### config.mk
export PLATFORM = asap7
export DESIGN_NAME = instr_mem_responder
export DESIGN_NICKNAME = d
export VERILOG_FILES = /design/src/rtl/instr_mem_responder_pkg.sv /design/src/rtl/instr_mem_responder_addr_decode.sv /design/src/rtl/instr_mem_responder.sv
export SDC_FILE = /design/constraint.sdc
export NUM_CORES = 1
export LEC_CHECK = 0
export BUFFER_PORTS_ARGS = -buffer_cell BUFx2_ASAP7_75t_R
export CAP_MARGIN = 20
export CORE_AREA = 1 1 9.6 9.8
export CORNER = BC
export CTS_BUF_LIST = BUFx4_ASAP7_75t_R BUFx8_ASAP7_75t_R
export DETAILED_ROUTE_END_ITERATION = 7
export DIE_AREA = 0 0 10.6 10.8
export GPL_TIMING_DRIVEN = 1
export HOLD_SLACK_MARGIN = 10.0
export PLACE_DENSITY = 0.85
export SLEW_MARGIN = 30
export SYNTH_ARGS = -nofsm -noshare
export SYNTH_HDL_FRONTEND = slang
export SYNTH_SLANG_ARGS = --single-unit
### constraint.sdc
# times in ps, capacitances in fF
create_clock -name clock -period 629 [get_ports clock]
set_clock_uncertainty 10 [all_clocks]
set_input_delay 94.35 -clock clock [delete_from_list [all_inputs] [get_ports clock]]
set_output_delay 94.35 -clock clock [all_outputs]
set_load 2 [all_outputs]
### src/rtl/instr_mem_responder_pkg.sv
// ----------------------------------------------------------------------------
// instr_mem_responder_pkg -- shared instruction types, constants and FSM enum
// Revision 1.0
// ----------------------------------------------------------------------------
`default_nettype none

package instr_mem_responder_pkg;

  typedef logic [31:0] arch_reg;

  localparam arch_reg NOP_INSTR = 32'h00000013;
  localparam arch_reg RESET_PC  = 32'h01000000;

  typedef enum logic [2:0] {
    IDLE  = 3'd0,
    REQ   = 3'd1,
    HOLD  = 3'd2,
    DRAIN = 3'd3,
    FAULT = 3'd4
  } imem_state_e;

  // States in which the backing memory sees an outstanding read.
  function automatic logic is_mem_state(input imem_state_e s);
    return (s == REQ) || (s == DRAIN);
  endfunction

endpackage

`default_nettype wire

### src/rtl/instr_mem_responder_addr_decode.sv
// ----------------------------------------------------------------------------
// imem_addr_decode -- instruction-window check and word-index extraction
// Revision 1.0
// ----------------------------------------------------------------------------
`default_nettype none

module imem_addr_decode
  import instr_mem_responder_pkg::*;
#(
  parameter logic [31:0] BASE_ADDR = 32'h01000000,
  parameter int          MEM_WORDS = 4096
) (
  input  arch_reg                        pc,
  output logic                           in_window,
  output logic [$clog2(MEM_WORDS)-1:0]   index
);

  localparam int          AW     = $clog2(MEM_WORDS);
  // One extra bit keeps the window end from wrapping near the top of memory.
  localparam logic [32:0] WIN_LO = {1'b0, BASE_ADDR};
  localparam logic [32:0] WIN_HI = WIN_LO + (33'(MEM_WORDS) << 2);

  logic [32:0] pc_ext;
  logic        aligned;

  always_comb begin
    pc_ext    = {1'b0, pc};
    aligned   = (pc[1:0] == 2'b00);
    in_window = aligned && (pc_ext >= WIN_LO) && (pc_ext < WIN_HI);
    index     = AW'((pc - BASE_ADDR) >> 2);
  end

endmodule

`default_nettype wire

### src/rtl/instr_mem_responder.sv
// ----------------------------------------------------------------------------
// instr_mem_responder -- fetch-side responder in front of a word memory
// Revision 1.0
// ----------------------------------------------------------------------------
`default_nettype none

module instr_mem_responder
  import instr_mem_responder_pkg::*;
#(
  parameter logic [31:0] BASE_ADDR = 32'h01000000,
  parameter int          MEM_WORDS = 4096,
  parameter int          TIMEOUT   = 15
) (
  input  logic                         clock,
  input  logic                         reset,
  input  arch_reg                      PC_in,
  input  logic                         stall_in,
  input  logic                         flush,
  output arch_reg                      data_out,
  output logic                         data_valid,
  output logic                         fault,
  output logic                         mem_en,
  output logic [$clog2(MEM_WORDS)-1:0] mem_addr,
  input  logic [31:0]                  mem_rdata,
  input  logic                         mem_ack
);

  localparam int AW = $clog2(MEM_WORDS);
  localparam int CW = $clog2(TIMEOUT + 1);

  imem_state_e   state;
  imem_state_e   state_nxt;
  logic [CW-1:0] count;
  logic          timeout_hit;
  logic          pc_ok;
  logic [AW-1:0] pc_index;

  arch_reg       data_nxt;
  logic          valid_nxt;
  logic          fault_nxt;
  logic          en_nxt;

  imem_addr_decode #(
    .BASE_ADDR (BASE_ADDR),
    .MEM_WORDS (MEM_WORDS)
  ) u_addr_decode (
    .pc        (PC_in),
    .in_window (pc_ok),
    .index     (pc_index)
  );

  assign timeout_hit = (count == CW'(TIMEOUT - 1));

  always_ff @(posedge clock or negedge reset) begin
    if (!reset) begin
      state <= IDLE;
    end else begin
      state <= state_nxt;
    end
  end

  always_comb begin
    state_nxt = state;
    case (state)
      IDLE: begin
        if (flush)      state_nxt = IDLE;
        else if (pc_ok) state_nxt = REQ;
        else            state_nxt = FAULT;
      end
      // flush outranks ack; an un-acked flush must still retire the read.
      REQ: begin
        if (flush)            state_nxt = mem_ack ? IDLE : DRAIN;
        else if (mem_ack)     state_nxt = HOLD;
        else if (timeout_hit) state_nxt = FAULT;
        else                  state_nxt = REQ;
      end
      HOLD, FAULT: begin
        if (flush || !stall_in) state_nxt = IDLE;
      end
      DRAIN: begin
        if (mem_ack) state_nxt = IDLE;
      end
      default: state_nxt = IDLE;
    endcase
  end

  always_comb begin
    valid_nxt = (state_nxt == HOLD) || (state_nxt == FAULT);
    fault_nxt = (state_nxt == FAULT);
    en_nxt    = is_mem_state(state_nxt);
    data_nxt  = NOP_INSTR;
    if (state_nxt == HOLD) begin
      data_nxt = (state == REQ) ? mem_rdata : data_out;
    end
  end

  always_ff @(posedge clock or negedge reset) begin
    if (!reset) begin
      data_out   <= NOP_INSTR;
      data_valid <= 1'b0;
      fault      <= 1'b0;
      mem_en     <= 1'b0;
      mem_addr   <= '0;
      count      <= '0;
    end else begin
      data_out   <= data_nxt;
      data_valid <= valid_nxt;
      fault      <= fault_nxt;
      mem_en     <= en_nxt;
      if (state == IDLE && state_nxt == REQ) begin
        mem_addr <= pc_index;
      end
      count <= (state == REQ && state_nxt == REQ) ? count + CW'(1) : '0;
    end
  end

endmodule

`default_nettype wire

==> summary.md, run 1 <==
| Metric | Value |
|---|---|
| Setup TNS | 0 ps |
| Overall die height | 10.80 µm |
| Worst slew margin | 43.71% |
| Number of cell rows | 32 |
| Vias | 2,827 |
| Inserted Clock Buffers | 5 |
| Seq/Total Area, Yosys | 53.82% |
| Gr ovfl total | 0 |
| Post-CTS setup buffer count | 0 |
| Startpoint of the worst hold path | data_out[2] |
| I/O pin total | 116 |
| P&R area growth vs syn | 32.17% |
| Finish-stage setup viols | 0 |
| DR WL M4 | 101 µm |
| Slowest cell delay on critical path | 75 ps |
| Worst setup path category | in -> reg |
| Hold Path Stages | 2 |
| Worst Setup SP | PC_in[16] |
| H-Tree Depth | 2 |
| Yosys cell types | 28 |
| Period minus WS final | 312.8 ps |
| Wirelength per Cell | 1.584 µm |
| I/O Buffers | 115 |
| Clock Tree Root | BUFx4 |
| Vias/cell | 6.028 |
| Post-route cell area | 48.41 µm² |
| Worst r2r path cells | 6 |
| FMAX | 3197 MHz |
| Layout Cells excl Fill | 469 |
| Hold_buf cts | 0 |
| TritonRoute pass-1 iters | 3 |
| DIE AREA | 114.5 µm² |
| Worst Path Required | 648 ps |
| Final Hold Vio Count | 0 |
| Register bit total from synthesis | 52 |
| Share of cells above drive strength 1 | 44.44% |
| Max_cap viols | 0 |
| Final #Nets | 473 |
| Clock-pin transition on the worst setup and hold timing paths | 20 ps |
| First-iteration detailed-routing DRC count | 62 |
| Routed Antenna Nets | 0 |
| # clock sinks | 52 |
| Hold slack final | 36.11 ps |
| Leakage | 25.64 nW |
| Kind of cell adding the most delay to the critical path | simple AND/OR/NAND/NOR gates |
| VDD IR max | 1244 µV |
| Critical path peak fanout | 31 |
| Hold Crit Class | reg -> reg |
| Crit path capture type | flip-flop |
| Dpl hpwl | 573 µm |
| Total Wirelength | 743 µm |
| Clock tree buffer depth | 2 |
| Buf+Inv Stages, Crit Path | 2 |
| Crit. path cell count | 7 |
| Placer Congestion | 0.5447 |
| Cell count after synthesis | 247 |
| Worst R2R Start | state[0] |
| Mean post-synth cell area | 0.1483 µm² |
| Yosys warnings | 1 |
| Global-route wire length before repair | 1179 µm |
| M2 wire length | 244 µm |
| Critical path's slowest cell | OR3x1 |
| Worst Setup Start Kind | primary input |
| CTS tree | done |
| Status | finished clean |
| Post-route DRC | 0 |
| Cts repair resizes | 0 |
| Worst-path cell chain | BUFx2 -> OR4x1 -> OR5x1 -> OR3x1 -> AND2x4 -> INVx4 -> AND5x2 |
| CORE AREA | 73.72 µm² |
| Slew @ Worst Pin | 180.1 ps |
| Starting Density | 49.68% |
| Cell area after synthesis | 36.63 µm² |
| Largest net degree at the start of global routing | 53 |
| Final core occ | 65.66% |
| Final-report max-slew violation count | 0 |
| RSZ-0062 raised after global routing | no |
| Final period util | 49.73% |
| GRT Total Usage | 8.003% |
| CP arrival | 332 ps |
| # placed instances | 461 |
| Wire length on M3 | 340 µm |
| Worst-skew pair later-pin latency | 43 ps |
| Post-DP Area | 47.60 µm² |
| Antenna diode count | 0 |
| Number of global-route vias before repair | 2,786 |
| Power Density | 3479 nW/µm² |
| Top Metal Used | M5 |
| Die Width | 10.60 µm |
-- metrics by stage --
step	worst slack, ps	power [mW]
6_report	316.2	0.1684
5_1_grt	309.9	0.1738
4_1_cts	316.7	0.1697
3_5_place_dp	271.4	0.1062
3_3_place_gp	273.5	0.1060
2_1_floorplan	359.7	0.09286
-- tightest hold or removal path, delay by kind of cell (launching register included) --
kind	cells	cell delay (ps)
flip-flops	1	40
AO/OA/AOI/OAI	1	14
buffers and inverters	1	7
-- synthesized netlist by cell type --
library cell	n	area (µm²)
OA22x2	4	0.5832
AND2x4	1	0.1458
NOR2x1	1	0.08748
AND5x2	1	0.2916
BUFx3	3	0.2624
AND2x2	30	2.624
DFFASRHQNx1	52	19.71
OR4x1	11	1.123
OR5x1	1	0.1166
INVx2	3	0.1750
OR3x1	5	0.4374
XNOR2x2	1	0.1604
INVx4	1	0.08748
BUFx2	9	0.6561
OA21x2	13	1.327
INVx1	50	2.187
AO21x1	1	0.08748
BUFx6f	4	0.5832
AO32x1	29	3.383
NAND2x1	13	1.137
AND4x1	4	0.4082
AND5x1	3	0.3499
OA211x2	1	0.1166
XOR2x2	1	0.1604
AND3x1	2	0.1750
OR2x2	1	0.08748
TIEHIx1	1	0.04374
OAI21x1	1	0.1166
-- layout make-up --
cell class,count,area (µm²)
clock buffers,6,0.6853
clock inverters,2,0.1166
fillers,390,25.31
inverters,54,2.449
multi-input cells,124,12.92
flip-flops and latches,52,19.71
well taps,64,1.866
tie cells,52,2.274
repair buffers,115,8.384
-- state kept, by name, indices dropped and copies added (netlist names) --
signal      flops
fault           1
data_out       32
mem_addr       12
data_valid      1
state           2
count           4
-- cells in the final DEF (no fill, tap or decap), types with 11 or more instances in the layout --
cell / instances
BUFx2: 115
AO32x1: 29
AND2x2: 30
DFFASRHQNx1: 52
NAND2x1: 13
OR4x1: 11
INVx1: 50
OA21x2: 13
TIEHIx1: 52
-- metal layers --
metal  vias to the layer above  GRT usage [%]
M7                           -              0
M6                           0              0
M5                           0          3.662
M4                          62          4.171
M3                         228          16.12
M2                        1442          15.57
M1                        1095              -
-- logic make-up (layout without fill, tap and decap cells) --
| family | after synthesis | after routing | synth area share (%) |
|---|---|---|---|
| xor+xnor | 2 | 2 | 0.8758 |
| buf+inv | 70 | 177 | 10.79 |
| flops | 52 | 52 | 53.82 |
| simple gates | 73 | 73 | 19.07 |
| compound gates | 49 | 49 | 15.33 |
| other cells | 1 | 52 | 0.1194 |
-- power breakdown --
group | switching, mW | internal [mW]
Sequential | 0.000550 | 0.0797
Combinational | 0.0109 | 0.0125
Clock | 0.0374 | 0.0274
Total | 0.0488 | 0.120
-- path summary, 6_finish.rpt --
path / endpoint / slack [ps]
max in group asynchronous: data_out[4] / 472
min in group asynchronous: mem_addr[1] / 68
worst min-delay path: data_out[2] / 36
worst max register to register: count[2] / 334
worst min register to register: data_out[2] / 36
worst max-delay path: count[2] / 316
Power figures use the tool's default switching activity.
==> run 2, diff against run 1 <==
ABC_AREA = 1   (was default)
CORE_AREA = 1 1 10.6 10.8   (was 1 1 9.6 9.8)
DIE_AREA = 0 0 11.6 11.8   (was 0 0 10.6 10.8)
PLACE_DENSITY = 0.8   (was 0.85)
clock period = 270 ps   (was 629 ps; I/O delays follow)
==> run 2 against run 1 <==
Register-to-register slack got worse by 290 ps. Critical path depth is the same. Clock power is 120% higher. Sequential share of layout area shrank 6.6 points. Setup slack worse by 270 ps. Worst hold slack got worse by 25 ps. Synthesized area grew 14%. Critical path type is now reg -> reg. Largest power group unchanged.
==> summary.md, run 2 <==
| Metric | Value |
|---|---|
| Routed Antenna Nets | 0 (unchanged) |
| Vias/cell | 5.251 (was 6.028) |
| Worst Setup Start Kind | flip-flop (was primary input) |
| Most common cell after layout, fill and taps aside | BUFx2 (unchanged) |
| Switching pwr | 133.8 µW (was 48.83 µW) |
| Power Density | 6717 nW/µm² (was 3479 nW/µm²) |
| Yosys top cell area share | 47.32% (was 53.82%) |
| Reg2Reg Setup Slack | 43 ps (was 334 ps) |
| Hold_buf cts | 45 (was 0) |
| Clock Power Share | 37.2% (was 38.4%) |
| Number of cell rows | 36 (was 32) |
| Setup TNS | 0 ps (unchanged) |
| # clock sinks | 52 (unchanged) |
| Number of global-route vias before repair | 3,260 (was 2,786) |
| Final period util | 84.16% |
| Layout Cells excl Fill | 598 (was 469) |
| Clock-pin transition on the worst setup and hold timing paths | 23 ps (was 20 ps) |
| VDD IR max | 3007 µV (was 1244 µV) |
| Biggest registers after layout | data_out (32), mem_addr (12), count (4) (unchanged) |
| Worst-skew pair later-pin latency | 43 ps (about the same) |
| Cell area after synthesis | 41.66 µm² (was 36.63 µm²) |
| GRT Total Usage | 7.594% (was 8.003%) |
| Worst Path Required | 297 ps (was 648 ps) |
| I/O Buffers | 115 (unchanged) |
| Antenna diode count | 0 (unchanged) |
| Post-route cell area | 57.69 µm² (was 48.41 µm²) |
| Post-CTS setup buffer count | 0 (unchanged) |
| Sw frac | 34.52% (was 28.99%) |
| Biggest area consumer among synthesized cells | DFFASRHQNx1 (unchanged) |
| Top_reg_cell synth | DFFASRHQNx1 (unchanged) |
| Gate power share | 20.2% (was 13.9%) |
| Finish-stage setup viols | 0 (unchanged) |
| Most frequent cells after synthesis | 70 x INVx1, 68 x NAND2x1, 52 x DFFASRHQNx1 (was 52 x DFFASRHQNx1, 50 x INVx1, 30 x AND2x2) |
| # fillers | 526 (was 390) |
| Worst Setup SP | state[1] (was PC_in[16]) |
| Final Worst Setup Slack | 42.78 ps (was 316.2 ps) |
| Pre-CTS setup slack | 44.30 ps (was 271.4 ps) |
| Yosys cell types | 24 (was 28) |
| Period minus WS final | 227.2 ps |
| Register bit total from synthesis | 52 (unchanged) |
| CTS tree | done (unchanged) |
| Dpl hpwl | 622.5 µm (was 573 µm) |
| Crit path capture type | flip-flop (unchanged) |
| FMAX | 4401 MHz |
| Largest net degree at the start of global routing | 36 (was 53) |
| Pint | 253.7 µW (was 119.6 µW) |
| Die Width | 11.60 µm (was 10.60 µm) |
| Hold slack final | 10.91 ps (was 36.11 ps) |
| Critical path peak fanout | 30 (was 31) |
| Total Wirelength | 821 µm (was 743 µm) |
| Mean post-synth cell area | 0.1331 µm² (was 0.1483 µm²) |
| Final core occ | 62.10% (was 65.66%) |
| Clock Tree Root | BUFx4 (unchanged) |
| I/O pin total | 116 (unchanged) |
| Synth top area cells | DFFASRHQNx1 47%, NAND2x1 14%, OAI21x1 9.0%, INVx1 7.4%, NOR2x1 6.5% (was DFFASRHQNx1 54%, AO32x1 9.2%, AND2x2 7.2%, INVx1 6.0%, OA21x2 3.6%) |
| Max_cap viols | 0 (unchanged) |
| Most common cell in the netlist | INVx1 (was DFFASRHQNx1) |
| H-Tree Depth | 2 (unchanged) |
| Total power | 387.5 µW (was 168.4 µW) |
| Cell count after synthesis | 313 (was 247) |
| Crit. path cell count | 7 (unchanged) |
| Status | finished clean (unchanged) |
| # placed instances | 543 (was 461) |
| TritonRoute pass-1 iters | 3 (unchanged) |
| Worst R2R End | data_out[27] (was count[2]) |
| Max reg flops | 32 (unchanged) |
| Yosys warnings | 1 (unchanged) |
| Inserted Clock Buffers | 5 (unchanged) |
| Most used cell, CP | NAND2x1 |
| Slowest cell delay on critical path | 60 ps (was 75 ps) |
| Placer Congestion | 0.5348 (was 0.5447) |
| Seq/Total Area, Yosys | 47.32% (was 53.82%) |
| Worst R2R Start | state[1] (was state[0]) |
| Cts repair resizes | 0 (unchanged) |
| Share of cells above drive strength 1 | 36.88% (was 44.44%) |
| Wirelength per Cell | 1.373 µm (was 1.584 µm) |
| Largest reg by FF count | data_out (unchanged) |
| Starting Density | 44.84% (was 49.68%) |
| CORE AREA | 92.90 µm² (was 73.72 µm²) |
| Buf+Inv Stages, Crit Path | 1 (was 2) |
| Final #Nets | 594 (was 473) |
| Vias | 3,140 (was 2,827) |
| Final-report max-slew violation count | 0 (unchanged) |
| First-iteration detailed-routing DRC count | 46 (was 62) |
| Asr flop ratio synth | 100.0% (unchanged) |
| Slew @ Worst Pin | 134.7 ps (was 180.1 ps) |
| Overall die height | 11.80 µm (was 10.80 µm) |
| P&R area growth vs syn | 38.50% (was 32.17%) |
| Hold Crit Class | in -> reg (was reg -> reg) |
| Clock tree buffer depth | 2 (unchanged) |
| Global-route wire length before repair | 1377 µm (was 1179 µm) |
| Worst slew margin | 57.91% (was 43.71%) |
| CP arrival | 254 ps (was 332 ps) |
| CP endpoint | data_out[27] (was count[2]) |
| Post-route DRC | 0 (unchanged) |
| RSZ-0062 raised after global routing | no (unchanged) |
| Most frequent cells in the layout | 162 x BUFx2, 70 x INVx1, 68 x NAND2x1 (was 115 x BUFx2, 52 x DFFASRHQNx1, 52 x TIEHIx1) |
| Worst r2r path cells | 7 (was 6) |
| Final Hold Vio Count | 0 (unchanged) |
| Critical path's slowest cell | NAND3x2 (was OR3x1) |
| Kind of cell adding the most delay to the critical path | simple AND/OR/NAND/NOR gates (unchanged) |
| Worst setup path category | reg -> reg (was in -> reg) |
| DIE AREA | 136.9 µm² (was 114.5 µm²) |
| Part of the power in registers | 42.6% (was 47.6%) |
| Worst-path cell chain | NAND2x1 -> AND2x2 -> INVx1 -> NAND2x1 -> NAND2x2 -> NAND3x2 -> OAI21x1 (was BUFx2 -> OR4x1 -> OR5x1 -> OR3x1 -> AND2x4 -> INVx4 -> AND5x2) |
| Leakage | 28.32 nW (was 25.64 nW) |
| Post-DP Area | 53.54 µm² (was 47.60 µm²) |
| Gr ovfl total | 0 (unchanged) |
==> run 2: cell count changes in the layout (fill, tap and decap cells not counted), moves of 5 or more <==
| cell | before | now |
|---|---|---|
| INVx1 | 50 | 70 |
| AND2x2 | 30 | 8 |
| OA21x2 | 13 | 2 |
| NOR2x1 | 1 | 31 |
| OAI21x1 | 1 | 32 |
| BUFx2 | 115 | 162 |
| OR3x1 | 5 | 0 |
| OR4x1 | 11 | 1 |
| AO21x1 | 1 | 13 |
| NAND2x1 | 13 | 68 |
| NOR3x1 | 0 | 5 |
| AO32x1 | 29 | 0 |
==> run 2: worst register-to-register path, stage by stage, from the launching register on <==
cell and delay [ps]:
DFFASRHQNx1 51, NAND2x1 26, AND2x2 18, INVx1 6
NAND2x1 13, NAND2x2 13, NAND3x2 60, OAI21x1 23
==> run 2: kinds of logic after synthesis <==
| logic type | after synthesis | synth area share, % |
|---|---|---|
| buffers and inverters | 86 | 10.78 |
| AND/OR/NAND/NOR | 121 | 27.62 |
| flip-flops | 52 | 47.32 |
| XOR/XNOR | 3 | 1.155 |
| other | 1 | 0.1050 |
| AO/OA/AOI/OAI | 50 | 13.02 |
==> run 2: how the worst min path moves through the flow <==
| stage | end | from | cells past startpoint |
|---|---|---|---|
| 2_1_floorplan | data_out[0] | reset | 0 |
| 3_3_place_gp | mem_addr[3] | mem_addr[3] | 2 |
| 3_5_place_dp | mem_addr[3] | mem_addr[3] | 2 |
| 4_1_cts | data_out[1] | mem_rdata[1] | 4 |
| 5_1_grt | data_out[10] | mem_rdata[10] | 4 |
| 6_report | data_out[12] | mem_rdata[12] | 4 |
==> run 2: power by group through the flow <==
| stage | Sequential (mW) | Combinational (mW) | Clock, mW |
|---|---|---|---|
| 2_1_floorplan | 0.171 | 0.0294 | 0 |
| 3_3_place_gp | 0.171 | 0.0628 | 0 |
| 3_5_place_dp | 0.171 | 0.0632 | 0 |
| 4_1_cts | 0.165 | 0.0777 | 0.147 |
| 5_1_grt | 0.165 | 0.0824 | 0.152 |
| 6_report | 0.165 | 0.0782 | 0.144 |
==> run 2: layout make-up <==
class | instances | area (µm²) | share of cell area [%]
tie | 52 | 2.274 | 3.942
timing repair buffer | 166 | 12.16 | 21.08
multi-input combinational | 174 | 17.41 | 30.17
tap | 72 | 2.100 | 3.639
inverter | 74 | 3.310 | 5.737
clock buffer | 5 | 0.5103 | 0.8845
clock inverter | 3 | 0.2187 | 0.3791
sequential | 52 | 19.71 | 34.17
==> run 2: routing by layer <==
layer  routed length, µm  share of wire [%]  global-route usage, %
M7                     0                  0                      0
M6                     0                  0                      0
M5                    64                7.8                  3.432
M4                    86                 10                  2.792
M3                   379                 46                  14.90
M2                   291                 35                  16.40
==> run 3, diff against run 2 <==
ABC_AREA = 0   (was 1)
CORE_AREA = 1 1 10.1 10.3   (was 1 1 10.6 10.8)
DIE_AREA = 0 0 11.1 11.3   (was 0 0 11.6 11.8)
PLACE_DENSITY = 0.81   (was 0.8)
clock period = 182 ps   (was 270 ps; I/O delays follow)
==> run 3 against run 2 <==
The run now ends with setup timing unresolved. Total power up 66%. Clock-buffer cell count up 2. First-iteration DRC count up 87%. Largest cell class unchanged. Largest power group unchanged. Highest routed layer unchanged.
==> summary.md, run 3 (synthesis gave the netlist of run 1 again) <==
| Metric | Value |
|---|---|
| Status | finished, violations left (was finished clean) |
| Failing checks | setup timing |
| Worst-skew pair later-pin latency | 43 ps (about the same) |
| VDD IR max | 4068 µV (was 3007 µV) |
| Most frequent cells in the layout | 188 x BUFx2, 52 x DFFASRHQNx1, 52 x TIEHIx1 (was 162 x BUFx2, 70 x INVx1, 68 x NAND2x1) |
| Post-DP Area | 50.16 µm² (was 53.54 µm²) |
| Routed Antenna Nets | 0 (unchanged) |
| Max reg flops | 32 (unchanged) |
| Worst-path cell chain | NAND2x1 -> OA22x2 -> OA211x2 -> OR2x6 -> BUFx6f -> AND5x2 (was NAND2x1 -> AND2x2 -> INVx1 -> NAND2x1 -> NAND2x2 -> NAND3x2 -> OAI21x1) |
| Startpoint of the worst hold path | mem_rdata[22] (was mem_rdata[12]) |
| Share of cells above drive strength 1 | 55.36% (was 36.88%) |
| Antenna diode count | 0 (unchanged) |
| Slew @ Worst Pin | 60.48 ps (was 134.7 ps) |
| Number of global-route vias before repair | 3,457 (was 3,260) |
| TritonRoute pass-1 iters | 4 (was 3) |
| Final Worst Setup Slack | -19.39 ps (was 42.78 ps) |
| Power Density | 11,310 nW/µm² (was 6717 nW/µm²) |
| Buf+Inv Stages, Crit Path | 1 (unchanged) |
| Hold Path Stages | 4 (unchanged) |
| Critical path peak fanout | 6 (was 30) |
| RSZ-0062 raised after global routing | yes (was no) |
| Number of cell rows | 34 (was 36) |
| Overall die height | 11.30 µm (was 11.80 µm) |
| WHS Endpoint | data_out[22] (was data_out[12]) |
| Final-report max-slew violation count | 0 (unchanged) |
| GRT Total Usage | 9.652% (was 7.594%) |
| Worst slew margin | 81.10% (was 57.91%) |
| # clock sinks | 52 (unchanged) |
| Post-route cell area | 56.83 µm² (was 57.69 µm²) |
| I/O pin total | 116 (unchanged) |
| Vias | 3,329 (was 3,140) |
| Final period util | 110.7% (was 84.16%) |
| Crit path capture type | flip-flop (unchanged) |
| P&R area growth vs syn | 55.17% (was 38.50%) |
| Die Width | 11.10 µm (was 11.60 µm) |
| First-iteration detailed-routing DRC count | 86 (was 46) |
| Worst setup path category | reg -> reg (unchanged) |
| Hold Crit Class | in -> reg (unchanged) |
| Hold slack final | 11.22 ps (was 10.91 ps) |
| Starting Density | 43.98% (was 44.84%) |
| Inserted Clock Buffers | 5 (unchanged) |
| Critical path's slowest cell | DFFASRHQNx1 (was NAND3x2) |
| FMAX | 4965 MHz (was 4401 MHz) |
| Worst R2R Start | state[0] (was state[1]) |
| Post-route DRC | 0 (unchanged) |
| Vias/cell | 5.820 (was 5.251) |
| CORE AREA | 83.28 µm² (was 92.90 µm²) |
| DIE AREA | 125.4 µm² (was 136.9 µm²) |
| Worst R2R End | count[2] (was data_out[27]) |
| Most common cell after layout, fill and taps aside | BUFx2 (unchanged) |
| CP arrival | 223 ps (was 254 ps) |
| Largest net degree at the start of global routing | 26 (was 36) |
| Clock Tree Root | BUFx4 (unchanged) |
| Largest reg by FF count | data_out (unchanged) |
| Worst Path Required | 203 ps (was 297 ps) |
| Kind of cell adding the most delay to the critical path | simple AND/OR/NAND/NOR gates (unchanged) |
| Biggest registers after layout | data_out (32), mem_addr (12), count (4) (unchanged) |
| Worst r2r path cells | 6 (was 7) |
| Wirelength per Cell | 1.671 µm (was 1.373 µm) |
| Period minus WS final | 201.4 ps (was 227.2 ps) |
| Final Hold Vio Count | 0 (unchanged) |
| # fillers | 405 (was 526) |
| Global-route wire length before repair | 1564 µm (was 1377 µm) |
| Leakage | 33.31 nW (was 28.32 nW) |
| Slowest cell delay on critical path | 60 ps (about the same) |
| I/O Buffers | 115 (unchanged) |
| Placer Congestion | 0.5466 (was 0.5348) |
| Clock tree buffer depth | 2 (unchanged) |
| Final #Nets | 572 (was 594) |
| Finish-stage setup viols | 49 (was 0) |
| H-Tree Depth | 2 (unchanged) |
| Clock-pin transition on the worst setup and hold timing paths | 21 ps (was 23 ps) |
| Crit. path cell count | 6 (was 7) |
| Total Wirelength | 956 µm (was 821 µm) |
| Max_cap viols | 0 (unchanged) |
| Worst Setup Start Kind | flip-flop (unchanged) |
| CTS tree | done (unchanged) |
| Gr ovfl total | 0 (unchanged) |
| Dpl hpwl | 638.3 µm (was 622.5 µm) |
| Reg2Reg Setup Slack | -19 ps (was 43 ps) |
-- run 3: cell types whose count changed in the layout (fill, tap and decap cells not counted), sizes merged, moves of 11 or more --
cell	previous run	this run
AND2	8	31
OAI21	32	1
NAND2	69	13
AO32	0	29
NOR2	31	1
AO21	13	1
BUF	171	220
INV	77	56
OA21	2	13
-- run 3: worst reg2reg max path, stage delays in order, from the launching register on --
cell and delay [ps]:
DFFASRHQNx1 60, NAND2x1 20, OA22x2 18, OA211x2 21
OR2x6 23, BUFx6f 16, AND5x2 22
-- run 3: layer usage --
metal / routed length, µm / GRT usage (%) / vias to the layer above
M1: - / - / 1293
M2: 303 / 18.85 / 1721
M3: 475 / 20.56 / 253
M4: 112 / 3.778 / 62
M5: 65 / 4.061 / 0
M6: 0 / 0 / 0
M7: 0 / 0 / -
-- run 3: stage by stage --
step	total power, mW	setup TNS (ps)	setup slack [ps]	util, %	std cells
after floorplan	0.3210	-986.8	-24.48	-	298
after global placement	0.3730	-1083	-23.87	60.22	488
after detailed placement	0.3733	-1144	-25.74	60.22	488
after CTS	0.6454	-717.1	-16.63	68.12	571
after global routing	0.6631	-988.0	-22.62	68.24	572
final	0.6429	-782.5	-19.39	68.24	572
-- run 3: power breakdown --
group          switching [mW]  total [mW]  leakage [nW]  internal, mW
registers             0.00112       0.276          5.66         0.275
logic                  0.0500       0.125          27.0        0.0750
clock network           0.134       0.242         0.674         0.107
-- run 3: worst max-delay path by stage --
stage / from / end / slack, ps
floorplan: fault / count[2] / -24
global placement: PC_in[16] / data_out[2] / -24
detailed placement: PC_in[16] / data_out[29] / -26
CTS: state[0] / data_out[6] / -17
global route: state[0] / mem_addr[0] / -23
finish: state[0] / count[2] / -19
-- run 3: layout make-up --
type	instances	area [µm²]	area share (%)
tie	52	2.274	4.002
timing repair buffer	213	16.30	28.68
tap	68	1.983	3.489
timing repair inverter	1	0.1458	0.2565
clock buffer	7	0.7873	1.385
multi-input combinational	124	13.01	22.88
clock inverter	1	0.08748	0.1539
inverter	54	2.537	4.464
sequential	52	19.71	34.68
-- run 3: repair_timing --
action / 4_1_cts / 5_1_grt
hold buffers: 73 / 1
setup endpoints to repair: 50 / 51
cloned: 1 / 0
hold endpoints to repair: 62 / 1
pin swaps: 16 / 8
gates resized for setup: 9 / 1
setup buffers: 2 / 1
